File: src/rtl/simple_tx.sv
// Store-and-forward framer: buffers one stream packet, then emits SFD/type/size/payload/FCS; optional SIMPLE_TX_IFG_EN adds a 12-cycle inter-frame gap.
// Latency: frame starts one cycle after the tlast handshake; txd_out/txdv_out are registered.
// Backpressure: tready_out is high only while idle; there is no backpressure on the line side.
module simple_tx #(
    parameter int G_MEM_SIZE = 100  // payload buffer depth in bytes, 8..255 (size byte is 8 bits)
) (
    input  logic        clk_in,
    input  logic        rst_n_in,
    input  logic [7:0]  tdata_in,
    input  logic        tvalid_in,
    input  logic        tlast_in,
    output logic        tready_out,
    output logic [7:0]  txd_out,
    output logic        txdv_out,
    output logic [15:0] stat_packet_vld_cnt,
    output logic [15:0] stat_packet_err_cnt
);

    localparam int CNT_W = $clog2(G_MEM_SIZE + 1);
    localparam int IDX_W = (CNT_W > 4) ? CNT_W : 4;

    typedef enum logic [2:0] {
        IDLE,
        PCK_SFD,
        PCK_TYPE,
        PCK_SIZE,
        PCK_PAYLOAD,
        PCK_FCS,
        PCK_GAP
    } state_t;

    state_t           state, state_nxt;
    logic [7:0]       mem [G_MEM_SIZE];
    logic [CNT_W-1:0] byte_cnt;
    logic             oversize;
    logic [CNT_W-1:0] pkt_len;
    logic [IDX_W-1:0] idx, idx_nxt;
    logic [7:0]       fcs, fcs_nxt;
    logic [7:0]       txd_nxt;
    logic             txdv_nxt;
    logic             vld_inc, err_inc;
    logic             run;
    logic             hs, store, good_pkt;
    logic [CNT_W-1:0] rd_addr;

    // run holds tready low through reset and releases it on the first edge afterwards
    assign tready_out = (state == IDLE) & run;
    assign hs         = tvalid_in & tready_out;
    assign store      = hs & (byte_cnt < CNT_W'(G_MEM_SIZE));
    // byte_cnt is the index of the current byte, so length = byte_cnt + 1 >= 8
    assign good_pkt   = hs & tlast_in & store & ~oversize & (byte_cnt >= CNT_W'(7));
    assign rd_addr    = idx[CNT_W-1:0];

    // Next-state and next-output decode; idx counts bytes within the current state
    always_comb begin
        state_nxt = state;
        idx_nxt   = idx;
        fcs_nxt   = fcs;
        txd_nxt   = 8'h00;
        txdv_nxt  = 1'b0;
        vld_inc   = 1'b0;
        err_inc   = 1'b0;
        case (state)
            IDLE: begin
                if (hs && tlast_in) begin
                    if (good_pkt) begin
                        state_nxt = PCK_SFD;
                        idx_nxt   = '0;
                    end else begin
                        err_inc = 1'b1;
                    end
                end
            end
            PCK_SFD: begin
                txdv_nxt = 1'b1;
                if (idx == IDX_W'(3)) begin
                    txd_nxt   = 8'h7F;
                    state_nxt = PCK_TYPE;
                    idx_nxt   = '0;
                end else begin
                    txd_nxt = 8'h55;
                    idx_nxt = idx + IDX_W'(1);
                end
            end
            PCK_TYPE: begin
                txdv_nxt = 1'b1;
                if (idx == IDX_W'(1)) begin
                    txd_nxt   = 8'h34;
                    state_nxt = PCK_SIZE;
                    idx_nxt   = '0;
                end else begin
                    txd_nxt = 8'h12;
                    idx_nxt = idx + IDX_W'(1);
                end
            end
            PCK_SIZE: begin
                txdv_nxt  = 1'b1;
                txd_nxt   = 8'(pkt_len);
                fcs_nxt   = 8'h00;
                state_nxt = PCK_PAYLOAD;
                idx_nxt   = '0;
            end
            PCK_PAYLOAD: begin
                txdv_nxt = 1'b1;
                txd_nxt  = mem[rd_addr];
                fcs_nxt  = fcs ^ mem[rd_addr];
                if (idx == IDX_W'(pkt_len - CNT_W'(1))) begin
                    state_nxt = PCK_FCS;
                    idx_nxt   = '0;
                end else begin
                    idx_nxt = idx + IDX_W'(1);
                end
            end
            PCK_FCS: begin
                txdv_nxt = 1'b1;
                txd_nxt  = fcs;
                vld_inc  = 1'b1;
`ifdef SIMPLE_TX_IFG_EN
                state_nxt = PCK_GAP;
                idx_nxt   = '0;
`else
                state_nxt = IDLE;
`endif
            end
            PCK_GAP: begin
                if (idx == IDX_W'(11)) begin
                    state_nxt = IDLE;
                    idx_nxt   = '0;
                end else begin
                    idx_nxt = idx + IDX_W'(1);
                end
            end
            default: state_nxt = IDLE;
        endcase
    end

    // FSM state, byte index, running FCS and registered line outputs
    always_ff @(posedge clk_in or negedge rst_n_in) begin
        if (!rst_n_in) begin
            state    <= IDLE;
            idx      <= '0;
            fcs      <= 8'h00;
            txd_out  <= 8'h00;
            txdv_out <= 1'b0;
            run      <= 1'b0;
        end else begin
            state    <= state_nxt;
            idx      <= idx_nxt;
            fcs      <= fcs_nxt;
            txd_out  <= txd_nxt;
            txdv_out <= txdv_nxt;
            run      <= 1'b1;
        end
    end

    // Saturating frame-sent and packet-dropped statistics
    always_ff @(posedge clk_in or negedge rst_n_in) begin
        if (!rst_n_in) begin
            stat_packet_vld_cnt <= 16'h0000;
            stat_packet_err_cnt <= 16'h0000;
        end else begin
            if (vld_inc && (stat_packet_vld_cnt != 16'hFFFF))
                stat_packet_vld_cnt <= stat_packet_vld_cnt + 16'd1;
            if (err_inc && (stat_packet_err_cnt != 16'hFFFF))
                stat_packet_err_cnt <= stat_packet_err_cnt + 16'd1;
        end
    end

    // Ingress byte count, oversize flag and captured packet length
    always_ff @(posedge clk_in or negedge rst_n_in) begin
        if (!rst_n_in) begin
            byte_cnt <= '0;
            oversize <= 1'b0;
            pkt_len  <= '0;
        end else if (hs) begin
            if (tlast_in) begin
                byte_cnt <= '0;
                oversize <= 1'b0;
                if (good_pkt)
                    pkt_len <= byte_cnt + CNT_W'(1);
            end else if (store) begin
                byte_cnt <= byte_cnt + CNT_W'(1);
            end else begin
                oversize <= 1'b1;
            end
        end
    end

    // Payload buffer write; contents need no reset since every frame rewrites what it reads
    always_ff @(posedge clk_in) begin
        if (store)
            mem[byte_cnt] <= tdata_in;
    end

endmodule

File: config.mk
export PLATFORM = ihp-sg13g2
export DESIGN_NAME = simple_tx
export DESIGN_NICKNAME = d
export VERILOG_FILES = /design/src/rtl/simple_tx.sv
export SDC_FILE = /design/constraint.sdc
export NUM_CORES = 1
export LEC_CHECK = 0
export BUFFER_PORTS_ARGS = -buffer_cell sg13g2_buf_2
export CAP_MARGIN = 20
export CORE_AREA = 20 20 395 398
export DETAILED_ROUTE_END_ITERATION = 12
export DIE_AREA = 0 0 415 418
export PLACE_DENSITY = 0.74
export SYNTH_ARGS = -nofsm -noshare
export SYNTH_HDL_FRONTEND = slang
export SYNTH_SLANG_ARGS = --single-unit
File: constraint.sdc
create_clock -name clk_in -period 1.89 [get_ports clk_in]
set_input_delay 0.0945 -clock clk_in [delete_from_list [all_inputs] [get_ports clk_in]]
set_output_delay 0.0945 -clock clk_in [all_outputs]
set_load 0.01 [all_outputs]
File: ihp-sg13g2_excerpts/config.mk
# From ihp-sg13g2/config.mk (excerpt)
# A value set with ?= is a default, which the design's own settings replace.
export DONT_USE_CELLS += \
sg13g2_lgcp_1 \
sg13g2_sighold \
sg13g2_slgcp_1 \
sg13g2_dfrbp_2
export MIN_ROUTING_LAYER    ?= Metal2
export MAX_ROUTING_LAYER    ?= Metal5
File: ihp-sg13g2_excerpts/tech.lef
# From ihp-sg13g2/lef/sg13g2_tech.lef (excerpt)
LAYER Metal2
  TYPE ROUTING ;
  DIRECTION VERTICAL ;
  PITCH 0.48 ;
  WIDTH 0.20 ;
END Metal2
LAYER Metal3
  TYPE ROUTING ;
  DIRECTION HORIZONTAL ;
  PITCH 0.42 ;
  WIDTH 0.20 ;
END Metal3
LAYER Metal4
  TYPE ROUTING ;
  DIRECTION VERTICAL ;
  PITCH 0.48 ;
  WIDTH 0.20 ;
END Metal4
LAYER Metal5
  TYPE ROUTING ;
  DIRECTION HORIZONTAL ;
  PITCH 0.42 ;
  WIDTH 0.20 ;
END Metal5
# From ihp-sg13g2/lef/sg13g2_stdcell.lef (excerpt)
SITE CoreSite
  CLASS CORE ;
  SIZE 0.48 BY 3.78 ;
END CoreSite
File: ihp-sg13g2_excerpts/setRC.tcl
# From ihp-sg13g2/setRC.tcl (excerpt)
# kohm/um and pF/um, for estimates until the routed wires are extracted.
set_layer_rc -layer Metal2 -resistance 2.53519E-03 -capacitance 1.69121E-04
set_layer_rc -layer Metal3 -resistance 1.54329E-03 -capacitance 1.82832E-04
set_layer_rc -layer Metal4 -resistance 6.31424E-04 -capacitance 1.66454E-04
set_layer_rc -layer Metal5 -resistance 6.84051E-04 -capacitance 8.57431E-05
set_wire_rc -signal -resistance 2.07259E-03 -capacitance 1.73072E-04
set_wire_rc -clock -resistance 2.48603E-03 -capacitance 1.44812E-04
File: ihp-sg13g2_excerpts/cells.lib
/* Parts of the Liberty data used for synthesis and timing (excerpt, values as in the source).
   Cells: for some kinds of gate, the type with the most total area after synthesis of the first
   run. Some cells of the worst setup path after layout of the first run are included. Delay tables
   are given for some arcs of that path, cut to the rows and columns near its slews and loads. Of an
   arc's conditions, only those that set its delay on the path are kept. The other tables are
   samples, cut to their first index points. Other cells, attributes and tables are omitted. */
/* ihp-sg13g2/lib/sg13g2_stdcell_typ_1p20V_25C.lib */
library (sg13g2_stdcell_typ_1p20V_25C) {
  delay_model : table_lookup;
  capacitive_load_unit (1,pf);
  leakage_power_unit : "1pW";
  time_unit : "1ns";
  voltage_unit : "1V";
  nom_temperature : 25;
  nom_voltage : 1.2;
  operating_conditions (sg13g2_stdcell_typ_1p20V_25C) {
    process : 1;
    temperature : 25;
    voltage : 1.2;
  }
  lu_table_template (TIMING_DELAY_7x7ds1) {
    variable_1 : input_net_transition;
    variable_2 : total_output_net_capacitance;
  }
  power_lut_template (passive_POWER_7x1ds1) {
    variable_1 : input_transition_time;
  }
  cell (sg13g2_a21oi_2) {
    area : 14.5152;
    pin (Y) {
      direction : "output";
      function : "!((A1*A2)+B1)";
      max_capacitance : 0.6;
      timing () {
        related_pin : "B1";
        timing_sense : negative_unate;
        timing_type : combinational;
        when : "(A1 * !A2)";
        cell_fall (TIMING_DELAY_7x7ds1) {
          index_1 ("0.0966, 0.174");
          index_2 ("0.001, 0.0468");
          values ( \
            "0.0394624, 0.119988", \
            "0.0497939, 0.154382" \
          );
        }
      }
    }
    pin (A1) {
      direction : "input";
      capacitance : 0.00581304;
    }
    pin (A2) {
      direction : "input";
      capacitance : 0.00608028;
    }
    pin (B1) {
      direction : "input";
      capacitance : 0.00564011;
    }
  }
  cell (sg13g2_buf_2) {
    area : 9.072;
    pin (X) {
      direction : "output";
      function : "A";
      max_capacitance : 0.6;
      timing () {
        related_pin : "A";
        timing_sense : positive_unate;
        timing_type : combinational;
        cell_rise (TIMING_DELAY_7x7ds1) {
          index_1 ("0.174, 0.3294, 0.6408");
          index_2 ("0.0468, 0.078");
          values ( \
            "0.190429, 0.234213", \
            "0.229717, 0.272788", \
            "0.287749, 0.330368" \
          );
        }
      }
    }
    pin (A) {
      direction : "input";
      capacitance : 0.00261926;
    }
  }
  cell (sg13g2_buf_4) {
    area : 14.5152;
    cell_leakage_power : 337.354;
    pin (X) {
      direction : "output";
      function : "A";
      max_capacitance : 1.2;
    }
    pin (A) {
      direction : "input";
      capacitance : 0.00370215;
    }
  }
  cell (sg13g2_dfrbpq_1) {
    area : 48.9888;
    cell_leakage_power : 510.516;
    pin (Q) {
      direction : "output";
      function : "IQ";
      max_capacitance : 0.3;
      timing () {
        related_pin : "CLK";
        timing_sense : non_unate;
        timing_type : rising_edge;
        cell_rise (TIMING_DELAY_7x7ds1) {
          index_1 ("0.0186, 0.0966");
          index_2 ("0.0648, 0.108, 0.18");
          values ( \
            "0.336742, 0.456284, 0.655461", \
            "0.374646, 0.494267, 0.693571" \
          );
        }
      }
    }
    pin (CLK) {
      direction : "input";
      capacitance : 0.00276968;
      internal_power () {
        rise_power (passive_POWER_7x1ds1) {
          index_1 ("0.0186, 0.0966");
          values ( \
            "0.0110468, 0.0106605" \
          );
        }
      }
    }
    pin (D) {
      direction : "input";
      capacitance : 0.00141962;
    }
    pin (RESET_B) {
      direction : "input";
      capacitance : 0.00508666;
    }
    ff (IQ,IQN) {
      clear : "RESET_B'";
      clocked_on : "CLK";
      next_state : "D";
    }
  }
  cell (sg13g2_mux2_1) {
    area : 18.144;
    cell_leakage_power : 246.339;
    pin (X) {
      direction : "output";
      function : "(!S*A0)+(S*A1)";
      max_capacitance : 0.3;
    }
    pin (A0) {
      direction : "input";
      capacitance : 0.00278055;
    }
    pin (A1) {
      direction : "input";
      capacitance : 0.00288461;
    }
    pin (S) {
      direction : "input";
      capacitance : 0.00505031;
    }
  }
  cell (sg13g2_nand2_1) {
    area : 7.2576;
    pin (Y) {
      direction : "output";
      function : "!(A*B)";
      max_capacitance : 0.3;
      timing () {
        related_pin : "B";
        timing_sense : negative_unate;
        timing_type : combinational;
        cell_fall (TIMING_DELAY_7x7ds1) {
          index_1 ("0.174, 0.3294");
          index_2 ("0.001, 0.0234");
          values ( \
            "0.0739712, 0.196359", \
            "0.0923331, 0.247586" \
          );
        }
      }
    }
    pin (A) {
      direction : "input";
      capacitance : 0.00288593;
    }
    pin (B) {
      direction : "input";
      capacitance : 0.00297812;
    }
  }
  cell (sg13g2_nor3_1) {
    area : 9.072;
    pin (Y) {
      direction : "output";
      function : "!(A+B+C)";
      max_capacitance : 0.3;
      timing () {
        related_pin : "C";
        timing_sense : negative_unate;
        timing_type : combinational;
        cell_fall (TIMING_DELAY_7x7ds1) {
          index_1 ("0.174, 0.3294");
          index_2 ("0.001, 0.0234, 0.039");
          values ( \
            "0.0598103, 0.153787, 0.196343", \
            "0.0751983, 0.2049, 0.259877" \
          );
        }
      }
    }
    pin (A) {
      direction : "input";
      capacitance : 0.00301098;
    }
    pin (B) {
      direction : "input";
      capacitance : 0.00302226;
    }
    pin (C) {
      direction : "input";
      capacitance : 0.00289876;
    }
  }
  cell (sg13g2_o21ai_1) {
    area : 9.072;
    pin (Y) {
      direction : "output";
      function : "!((A1+A2)*B1)";
      max_capacitance : 0.3;
      timing () {
        related_pin : "A2";
        timing_sense : negative_unate;
        timing_type : combinational;
        cell_rise (TIMING_DELAY_7x7ds1) {
          index_1 ("0.0966, 0.174, 0.3294");
          index_2 ("0.001, 0.0234, 0.039");
          values ( \
            "0.0878974, 0.251992, 0.359716", \
            "0.108542, 0.286795, 0.394957", \
            "0.138326, 0.351492, 0.466028" \
          );
        }
      }
    }
    pin (A1) {
      direction : "input";
      capacitance : 0.00337155;
    }
    pin (A2) {
      direction : "input";
      capacitance : 0.0033406;
    }
    pin (B1) {
      direction : "input";
      capacitance : 0.00320963;
    }
  }
}
# [Yosys cells after proc, flatten, opt, wreduce, memory -nomap -nowiden]
# Memory sizes are Yosys's and may differ from the RTL's.
# Cells that the tools add are included.
[classes] n_bitwise=9 reduce_logical=13 shifts=0 magnitude_cmp=2 n_addsub=5 mux=29 n_mul=0 div_mod_pow=0 n_eq_ne=19
[op_table] operator="7-bit two-way mux" count=8
[op_table] operator="7-bit one-hot mux with 6 select lines" count=1
[op_table] operator="8-bit one-hot mux with 5 select lines" count=1
[op_table] operator="16-bit by 1-bit adder with 16-bit output (second input constant)" count=2
[op_table] operator="16-bit inequality test (second input constant)" count=2
[op_table] operator="3-bit two-way mux" count=6
[op_table] operator="3-bit one-hot mux with 6 select lines" count=1
[op_table] operator="8-bit one-hot mux with 2 select lines" count=1
[op_table] operator="7-bit by 1-bit adder with 7-bit output (second input constant)" count=2
[op_table] operator="6-bit two-way mux" count=2
[op_table] operator="2-bit inequality test (second input constant)" count=6
[op_table] operator="3-bit == test (second input constant)" count=3
[op_table] operator="1-bit two-way mux" count=9
[op_table] operator="8-bit XOR" count=1
[op_table] operator="1-bit bitwise AND" count=7
[op_table] operator="7-bit by 1-bit == test with 1-bit output (second input constant)" count=1
[op_table] operator="7-bit by 2-bit == test with 1-bit output (second input constant)" count=1
[op_table] operator="7-bit by 4-bit == test with 1-bit output (second input constant)" count=1
[op_table] operator="7-bit == test" count=1
[op_table] operator="7-bit by 3-bit greater-or-equal comparator with 1-bit output (second input constant)" count=1
[op_table] operator="7-bit less-than comparator (second input constant)" count=1
[op_table] operator="7-bit by 1-bit subtractor with 7-bit output (second input constant)" count=1
[op_table] operator="3-bit by 2-bit == test with 1-bit output (second input constant)" count=2
[op_table] operator="3-bit AND reduction" count=2
[op_table] operator="other kinds (10)" count=14
[totals] word_cells=89 rom_bits=0 input_bits=12 out_inout_bits=42 latchBits=0 n_memories=1 ram_bits=800 ff_bits=75
[mem_list] name="mem" depth=100 width=8 read_ports=1 rd_ports_with_merged_regs=0 write_ports=1 line_no="33" text="logic [7:0] mem [G_MEM_SIZE];"

# [Longest topological paths before layout]
# Gate-level depths: netlist of the first run.
[depth] word_depth=11 depth_mapped=12 depth_no_buf=7

# [Worst setup path after synthesis of the first run]
# Ideal clock, no wire load.
[synth_path] path_kind="reg2reg" from="register idx[0]" to="register fcs[1]" t_arrival_ps=1408 setup_time_ps=122 required_time_ps=1768 path_buffers=4 path_stages_with_launch=10 synth_period_minus_slack_ps=1530 setup_slack_ps=360 path_cell_list="dfrbpq_1 buf_8 buf_8 buf_4 buf_8 mux4_1 o21ai_1 a221oi_1 a221oi_1 mux2_1"
[synth_via] elab_chain_len=3
[synth_lines] item="start: declaration" line_no="37" text="logic [IDX_W-1:0] idx, idx_nxt;"
[synth_lines] item="start signal: assignment" line_no="148" text="idx <= idx_nxt;"
[synth_lines] item="memory read 100 x 8 bit"
[synth_lines] item="8-bit XOR" line_no="106" text="fcs_nxt = fcs ^ mem[rd_addr];"
[synth_lines] item="8-bit one-hot mux with 2 select lines" line_no="63" text="case (state)"
[synth_lines] item="end signal: assignment" line_no="149" text="fcs <= fcs_nxt;"
[synth_lines] item="end: declaration" line_no="38" text="logic [7:0] fcs, fcs_nxt;"
# Every way passes these cells.
# A chain may end at the register's enable or synchronous reset.

# [Worst setup path after layout of the first run]
[layout_path] from="register idx[4]" to="register txd_out[6]"
[layout_via] elab_chain_len=2
[layout_lines] item="memory read 100 x 8 bit"
[layout_lines] item="8-bit one-hot mux with 5 select lines" line_no="63"
[layout_lines] item="via txd_nxt[6]" line_no="39" text="logic [7:0] txd_nxt;"
[layout_lines] item="end signal: assignment" line_no="150" text="txd_out <= txd_nxt;"
[layout_lines] item="end: declaration" line_no="13" text="output logic [7:0] txd_out,"
# The timed path passes the listed nets, and every way through them passes these cells.

# [Cells and area after synthesis of the first run, for the excerpt's cell types]
[synth_cells_by_type] cell="dfrbpq_1" count=875 area_um2=42865.2
[synth_cells_by_type] cell="mux2_1" count=827 area_um2=15005.1
[synth_cells_by_type] cell="buf_4" count=101 area_um2=1466.0
[synth_cells_by_type] cell="nand2_1" count=112 area_um2=812.9
[synth_cells_by_type] cell="o21ai_1" count=69 area_um2=626.0
[synth_cells_by_type] cell="buf_2" count=57 area_um2=517.1
[synth_cells_by_type] cell="nor3_1" count=18 area_um2=163.3
[synth_cells_by_type] cell="a21oi_2" count=2 area_um2=29.0
[synth_cells_by_type] cell="other types (31)" count=914 area_um2=15385.1
[synth_cells_by_type] cell="total" count=2975 area_um2=76869.6

# [Worst setup path after layout of the first run, arc by arc]
# Extracted parasitics: loads include the wires, and delays are computed at the effective capacitance, not at the whole load.
[layout_path_start] path_kind="reg2reg" launch_clock_arrival_ns=0.3539
[layout_path_arcs] cell="dfrbpq_1" arc="CLK to Q" edge_in_out="rise to rise" input_wire_delay_ns=0.0000 input_transition_ns=0.0246 output_load_pF=0.0652 arc_delay_ns=0.3398 t_out_ns=0.6937
[layout_path_arcs] cell="buf_2" arc="A to X" edge_in_out="rise to rise" input_wire_delay_ns=0.0015 input_transition_ns=0.2677 output_load_pF=0.0534 arc_delay_ns=0.2222 t_out_ns=0.9174
[layout_path_arcs] cell="nor2b_1" arc="B_N to Y" edge_in_out="rise to rise" input_wire_delay_ns=0.0018 input_transition_ns=0.1171 output_load_pF=0.0337 arc_delay_ns=0.3018 t_out_ns=1.2210
[layout_path_arcs] cell="nand2_1" arc="B to Y" edge_in_out="rise to fall" input_wire_delay_ns=0.0008 input_transition_ns=0.2880 output_load_pF=0.0172 arc_delay_ns=0.1934 t_out_ns=1.4153
[layout_path_arcs] cell="o21ai_1" arc="A2 to Y" edge_in_out="fall to rise" input_wire_delay_ns=0.0002 input_transition_ns=0.1452 output_load_pF=0.0161 arc_delay_ns=0.2171 t_out_ns=1.6326
[layout_path_arcs] cell="nor3_1" arc="C to Y" edge_in_out="rise to fall" input_wire_delay_ns=0.0003 input_transition_ns=0.1971 output_load_pF=0.0126 arc_delay_ns=0.1134 t_out_ns=1.7463
[layout_path_arcs] cell="a22oi_1" arc="A2 to Y" edge_in_out="fall to rise" input_wire_delay_ns=0.0002 input_transition_ns=0.0801 output_load_pF=0.0080 arc_delay_ns=0.1268 t_out_ns=1.8734
[layout_path_arcs] cell="a21oi_2" arc="B1 to Y" edge_in_out="rise to fall" input_wire_delay_ns=0.0001 input_transition_ns=0.1090 output_load_pF=0.0180 arc_delay_ns=0.0723 t_out_ns=1.9458
[layout_path_arcs] cell="buf_1" arc="A to X" edge_in_out="fall to fall" input_wire_delay_ns=0.0003 input_transition_ns=0.0938 output_load_pF=0.0037 arc_delay_ns=0.0912 t_out_ns=2.0372
[layout_path_arcs] cell="a21o_1" arc="B1 to X" edge_in_out="fall to fall" input_wire_delay_ns=0.0000 input_transition_ns=0.0241 output_load_pF=0.0038 arc_delay_ns=0.1004 t_out_ns=2.1377
[layout_path_end] t_arrival_ns=2.1377 required_time_ns=2.1355 setup_slack_ns=-0.0022

==> results.md, run 1 <==
- DIE AREA: 173000 um^2
- Synthesis-to-layout area growth: 17.0%
- Wire per inst: 36.8 um
- Final worst path period share: 100%
- Overflow after GRT: 0
- Hpwl dp: 114 mm
- CP bufs+invs: 2
- Worst-path clk slew: 0.02 ns
- Root Driver: buf_16
- First-pass detailed-route iteration total: 4
- Via density per instance: 6.25
- Leading cell type in the layout, fill and taps excluded: dfrbpq_1
- Unique masters post-synth: 39
- Antenna violations before repair: 1
- Tapcells: 0
- Hold/Removal Path Class: input pin to register
- Crit path capture type: register
- Clock buffer count from CTS: 127
- Syn avg cell area: 25.8 um^2
- # IOs: 54
- CTS tree: done
- Min cycle time layout: 1.89 ns
- First-pass GRT wire length: 220 mm
- Initial Util: 54.9%
- Final number of setup-violating endpoints: 1
- Setup Skew: 0.0213 ns
- Wire length on Metal2: 75.8 mm
- Drt total wl: 152 mm
- Post-synth top flop: dfrbpq_1
- WS Path Type: register to register
- PD cells: 588 nW/um^2
- Max-slew violation count: 0
- Worst path required time: 2.14 ns
- Die Y: 418 um
- Clock sinks: 875
- Placed cell area: 83500 um^2
- Max cap viols: 0
- Crit-path max FO: 8
- Largest net degree at the start of global routing: 17
- Status: finished with violations
- GRT Total Usage: 11.1%
- Post-synthesis sequential area ratio: 55.8%
- Clk Latency, worst-skew pair: 0.36 ns
- DRT antenna net count: 0
- Failing checks: max-fanout violations, negative setup slack
- CP max-delay cell: dfrbpq_1
- Cells after Synth: 2975
- FP Rows: 99
- Peak Freq: 0.528 GHz
- Layout Nets: 4129
- N_diodes: 0
- Leak: 3780 nW
- # H-tree levels: 4
- Worst EP arrival: 2.14 ns
- Vias in the first global route: 27474
- Total number of vias: 25746
- Routed Metal3 length: 70.9 mm
- Synthesized cell area: 76900 um^2
- Post-route design area: 89900 um^2
- Count of yosys warnings during synthesis: 1
- Clock buffer depth: 3
- Worst path cell trace: buf_2 -> nor2b_1 -> nand2_1 -> o21ai_1 -> nor3_1 -> a22oi_1 -> a21oi_2 -> buf_1 -> a21o_1
- Slew headroom: 79.9%
- Share of layout cells above drive strength 1: 11.3%
- Worst setup margin: -0.00222 ns
- # DRC: 0
- Final Hold Fails: 0
- Top Metal Used: Metal5
- Max-fanout violation count: 1
- Least-Margin Pin Slew: 0.505 ns
- Peak supply drop: 9.79 mV
- I/O Buffers: 53
- Family with the most delay on the worst path: simple AND/OR/NAND/NOR gates
- Global placer's final weighted congestion: 0.508
- Number of fill cells: 6241
- Die X: 415 um
- Setup crit start kind: register
- Crit-path max cell delay: 0.34 ns
- Hold Slack: 0.0943 ns
- Most frequent cells in the layout: 872 x dfrbpq_1, 827 x mux2_1, 801 x tiehi, 314 x buf_1, 203 x mux4_1
- Power consumption: 0.0529 W
- Flops & latches, synth: 875
- Dpl ws: -0.0342 ns
- Metal4 wire len: 4.57 mm
- Core area: 140000 um^2
- Initial drt markers: 1468
-- cell usage after synthesis, types with 2 or more instances --
master    instances  area share [%]
a21o_1           16            0.26
a21oi_1          47            0.55
a21oi_2           2           0.038
a221oi_1         17            0.32
a22oi_1          28            0.40
and2_1           30            0.35
and3_1           11            0.18
and4_1            5           0.094
buf_1           139             1.3
buf_2            57            0.67
buf_4           101             1.9
buf_8            60             1.8
dfrbpq_1        875              56
inv_1            22            0.16
mux2_1          827              20
mux4_1          203              10
nand2_1         112             1.1
nand2_2          35            0.50
nand2b_1         35            0.41
nand3_1          34            0.40
nand3b_1          8            0.13
nand4_1          19            0.27
nor2_1           63            0.59
nor2_2           31            0.44
nor2b_1          24            0.28
nor3_1           18            0.21
nor3_2            4           0.085
nor4_1           15            0.21
nor4_2            2           0.057
o21ai_1          69            0.81
or2_1            17            0.20
or3_1             4           0.066
xnor2_1          27            0.51
xor2_1           13            0.25
-- final cells by class --
| class | instances | area [um^2] | area share (%) |
|---|---|---|---|
| sequential | 875 | 42900 | 47.7 |
| multi-input combinational | 1719 | 29500 | 32.8 |
| clock buffer | 130 | 5900 | 6.56 |
| tie | 801 | 5810 | 6.46 |
| timing repair buffer | 570 | 5750 | 6.39 |
| inverter | 23 | 127 | 0.141 |
-- worst paths after layout --
path	startpoint	to	slack, ns	cells past startpoint
worst max-delay path	idx[4]	txd_out[6]	-0.002	9
worst min-delay path	tdata_in[1]	mem[90][1]	0.09	2
worst max register to register	idx[4]	txd_out[6]	-0.002	9
worst min register to register	oversize	oversize	0.28	2
max in group asynchronous	rst_n_in	pkt_len[6]	0.92	5
min in group asynchronous	rst_n_in	idx[1]	0.40	2
-- sequential cells by signal, indices dropped and copies added, names as in the netlist --
signal,cells
txd_out,8
fcs,8
oversize,1
byte_cnt,7
idx,7
state,3
pkt_len,7
run,1
stat_packet_err_cnt,16
txdv_out,1
mem,800
stat_packet_vld_cnt,16
-- power breakdown --
part / switching (W) / internal, W
registers: 0.000414 / 0.0263
logic: 0.00452 / 0.00623
clock network: 0.00539 / 0.00997
-- per-stage QoR --
stage          utilization, %  setup TNS, ns  cells
2_1_floorplan               -              0   3775
3_3_place_gp             59.6              0   3963
3_5_place_dp             59.6        -0.0345   3963
4_1_cts                  63.8              0   4096
5_1_grt                  64.2        -0.0239   4118
6_report                 64.2       -0.00222   4118
-- what timing repair did --
| item | 4_1_cts | 5_1_grt |
|---|---|---|
| hold endpoints to repair | 10 | 2 |
| hold buffers | 3 | 2 |
| resized for setup | 1 | 38 |
| setup endpoints to repair | 2 | 125 |
| setup buffers | 0 | 21 |
| pin swaps | 2 | 16 |
| gates cloned | 0 | 0 |
-- cell families after synthesis --
| logic type | synth area share (%) |
|---|---|
| mux | 29.6 |
| flops | 55.8 |
| simple gates | 5.60 |
| buf+inv | 5.90 |
| compound gates | 2.39 |
| xor+xnor | 0.755 |
| other cells | 0.00944 |
-- per-layer routing --
layer,vias to the layer above,global-route usage (%)
Metal1,13089,-
Metal2,12111,25.6
Metal3,533,18.9
Metal4,13,0.432
Metal5,-,0.0391
No activity file was read; power rests on OpenSTA's default activity.
==> run 2: changes to the inputs <==
- RECOVER_POWER: default -> 50
==> run 2 against run 1 <==
- the flow finishes with violations (max-fanout violations)
- flip-flop and latch count unchanged
- via count about the same
- fmax up 1.6%
- final cell count unchanged
- largest power group unchanged
==> results.md, run 2 (synthesis gave the netlist of run 1 again) <==
- Hpwl dp: 114 mm (unchanged)
- N_diodes: 0 (unchanged)
- Status: finished with violations (unchanged)
- Crit-path max cell delay: 0.28 ns (was 0.34 ns)
- Peak supply drop: 9.86 mV (was 9.79 mV)
- Least-Margin Pin Slew: 0.502 ns (was 0.505 ns)
- Clock buffer count from CTS: 127 (unchanged)
- Leading cell type in the layout, fill and taps excluded: dfrbpq_1 (unchanged)
- Crit path capture type: register (unchanged)
- Layout Nets: 4129 (unchanged)
- Area of the multi-input gates: 29400 um^2 (was 29500 um^2)
- FF-to-FF Start: idx[1] (was idx[4])
- Tapcells: 0 (unchanged)
- Core area: 140000 um^2 (unchanged)
- Failing checks: max-fanout violations (was max-fanout violations, negative setup slack)
- Clock sinks: 875 (unchanged)
- Share of layout cells above drive strength 1: 9.40% (was 11.3%)
- FF-to-FF End: txd_out[4] (was txd_out[6])
- I/O Buffers: 53 (unchanged)
- Hold/Removal Path Class: input pin to register (unchanged)
- Max-fanout violation count: 1 (unchanged)
- Slew headroom: 80.0% (was 79.9%)
- Setup crit start kind: register (unchanged)
- Setup Skew: 0.0197 ns (was 0.0213 ns)
- Clock buffer depth: 3 (unchanged)
- Synthesis-to-layout area growth: 16.7% (was 17.0%)
- Final std cells w/o fill: 4118 (unchanged)
- Final number of setup-violating endpoints: 0 (was 1)
- Post-route design area: 89700 um^2 (was 89900 um^2)
- Most frequent cells in the layout: 872 x dfrbpq_1, 827 x mux2_1, 801 x tiehi, 376 x buf_1, 203 x mux4_1 (was 872 x dfrbpq_1, 827 x mux2_1, 801 x tiehi, 314 x buf_1, 203 x mux4_1)
- Leak: 3780 nW (about the same)
- FF/Latch Area: 42900 um^2 (unchanged)
- TNS Setup: 0 ns (was -0.00222 ns)
- PD cells: 589 nW/um^2 (was 588 nW/um^2)
- Root Driver: buf_16 (unchanged)
- CP endpoint: txd_out[4] (was txd_out[6])
- Placed cell area: 83500 um^2 (unchanged)
- Global placer's final weighted congestion: 0.508 (unchanged)
- Initial Util: 54.9% (unchanged)
- Wire per inst: 36.7 um (was 36.8 um)
- Worst EP arrival: 2.11 ns (was 2.14 ns)
- Worst-path clk slew: 0.03 ns (was 0.02 ns)
- # H-tree levels: 4 (unchanged)
- Max reg flops: 800 (unchanged)
- # DRC: 0 (unchanged)
- CTS tree: done (unchanged)
- Final Hold Fails: 0 (unchanged)
- Worst path cell trace: buf_8 -> buf_2 -> buf_1 -> mux4_1 -> nand2b_1 -> o21ai_1 -> a221oi_1 -> a221oi_1 -> a21oi_2 -> buf_1 -> or2_1 (was buf_2 -> nor2b_1 -> nand2_1 -> o21ai_1 -> nor3_1 -> a22oi_1 -> a21oi_2 -> buf_1 -> a21o_1)
- DIE AREA: 173000 um^2 (unchanged)
- # IOs: 54 (unchanged)
- Die X: 415 um (unchanged)
- Number of fill cells: 6294 (was 6241)
- Drt total wl: 151 mm (was 152 mm)
- CP max-delay cell: mux4_1 (was dfrbpq_1)
- Die Y: 418 um (unchanged)
- Min cycle time layout: 1.86 ns (was 1.89 ns)
- Worst setup path startpoint: idx[1] (was idx[4])
- FP Rows: 99 (unchanged)
- Peak Freq: 0.537 GHz (was 0.528 GHz)
- Max-slew violation count: 0 (unchanged)
- Via density per instance: 6.25 (about the same)
- Antenna violations before repair: 1 (unchanged)
- Final worst path period share: 98.5% (was 100%)
- WS Path Type: register to register (unchanged)
- Placed Cells: 3963 (unchanged)
- Initial drt markers: 1426 (was 1468)
- R2R depth: 11 (was 9)
- DRT antenna net count: 0 (unchanged)
- Crit-path max FO: 7 (was 8)
- Max cap viols: 0 (unchanged)
- GRT Total Usage: 11.1% (unchanged)
- Biggest regs: mem: 800 flops, stat_packet_err_cnt: 16 flops, stat_packet_vld_cnt: 16 flops (unchanged)
- Worst path required time: 2.13 ns (was 2.14 ns)
- R2R Setup Slk: 0.03 ns (was -0.002 ns)
- Clk Latency, worst-skew pair: 0.36 ns (about the same)
- Largest net degree at the start of global routing: 17 (unchanged)
- Overflow after GRT: 0 (unchanged)
- Vias in the first global route: 27474 (unchanged)
- Largest Register: mem (unchanged)
- First-pass GRT wire length: 220 mm (unchanged)
- First-pass detailed-route iteration total: 5 (was 4)
- Total number of vias: 25742 (was 25746)
## run 2: changes by cell type in the layout (fill, tap and decap cells not counted)
cell,before,now
buf_2,161,107
a21oi_2,5,3
a21oi_1,44,46
buf_1,314,376
nand2_1,112,119
nand2_2,35,28
nor2_1,63,69
buf_4,38,32
nor2_2,31,25
nor3_2,5,4
buf_8,45,43
nor3_1,17,18
## run 2: area by class of cell
type	count	area share, %
Sequential cell	875	47.8
Multi-Input combinational cell	1719	32.8
Clock buffer	130	6.57
Tie cell	801	6.48
Timing Repair Buffer	570	6.22
Inverter	23	0.142
## run 2: what timing repair did
action	4_1_cts	5_1_grt
hold buffers	3	2
endpoints found under the hold margin	10	2
setup endpoints to repair	2	125
setup buffers	0	21
resized for setup	1	38
pin swaps	2	16
## run 2: critical path: cells and delay by family, from the launching register on
family / cells / cell delay, ns
compound gates: 4 / 0.49
mux: 1 / 0.28
buf+inv: 4 / 0.53
simple gates: 2 / 0.25
flops: 1 / 0.19
## run 2: how the worst min path moves through the flow
stage	slack (ns)	startpoint	end	cells past startpoint
6_report	0.09	tdata_in[1]	mem[90][1]	2
4_1_cts	0.0007	tdata_in[2]	mem[16][2]	2
2_1_floorplan	0.19	rst_n_in	byte_cnt[0]	0
3_5_place_dp	0.28	oversize	oversize	2
5_1_grt	0.06	tdata_in[0]	mem[72][0]	2
3_3_place_gp	0.28	oversize	oversize	2
## run 2: routing by layer
layer	wire length, um	up-vias	global-route usage [%]
Metal4	5010	16	0.432
Metal1	-	13094	-
Metal2	75300	12086	25.6
Metal3	70700	546	18.9
Metal5	265	-	0.0391
## run 2: through the flow
step	setup slack [ns]	total power, W	util, %	hold WS, ns
after floorplan	0.360	0.0345	-	0.192
after global placement	0.0127	0.0371	59.6	0.276
after detailed placement	-0.0342	0.0372	59.6	0.282
after CTS	0.000712	0.0524	63.8	0.000659
after global routing	-0.0118	0.0540	64.0	0.0559
final	0.0278	0.0528	64.0	0.0933
## run 2: where the power goes
group | total [W] | switching (W) | internal (W)
registers | 0.0267 | 0.000408 | 0.0263
logic | 0.0107 | 0.00450 | 0.00620
clock network | 0.0154 | 0.00539 | 0.00997
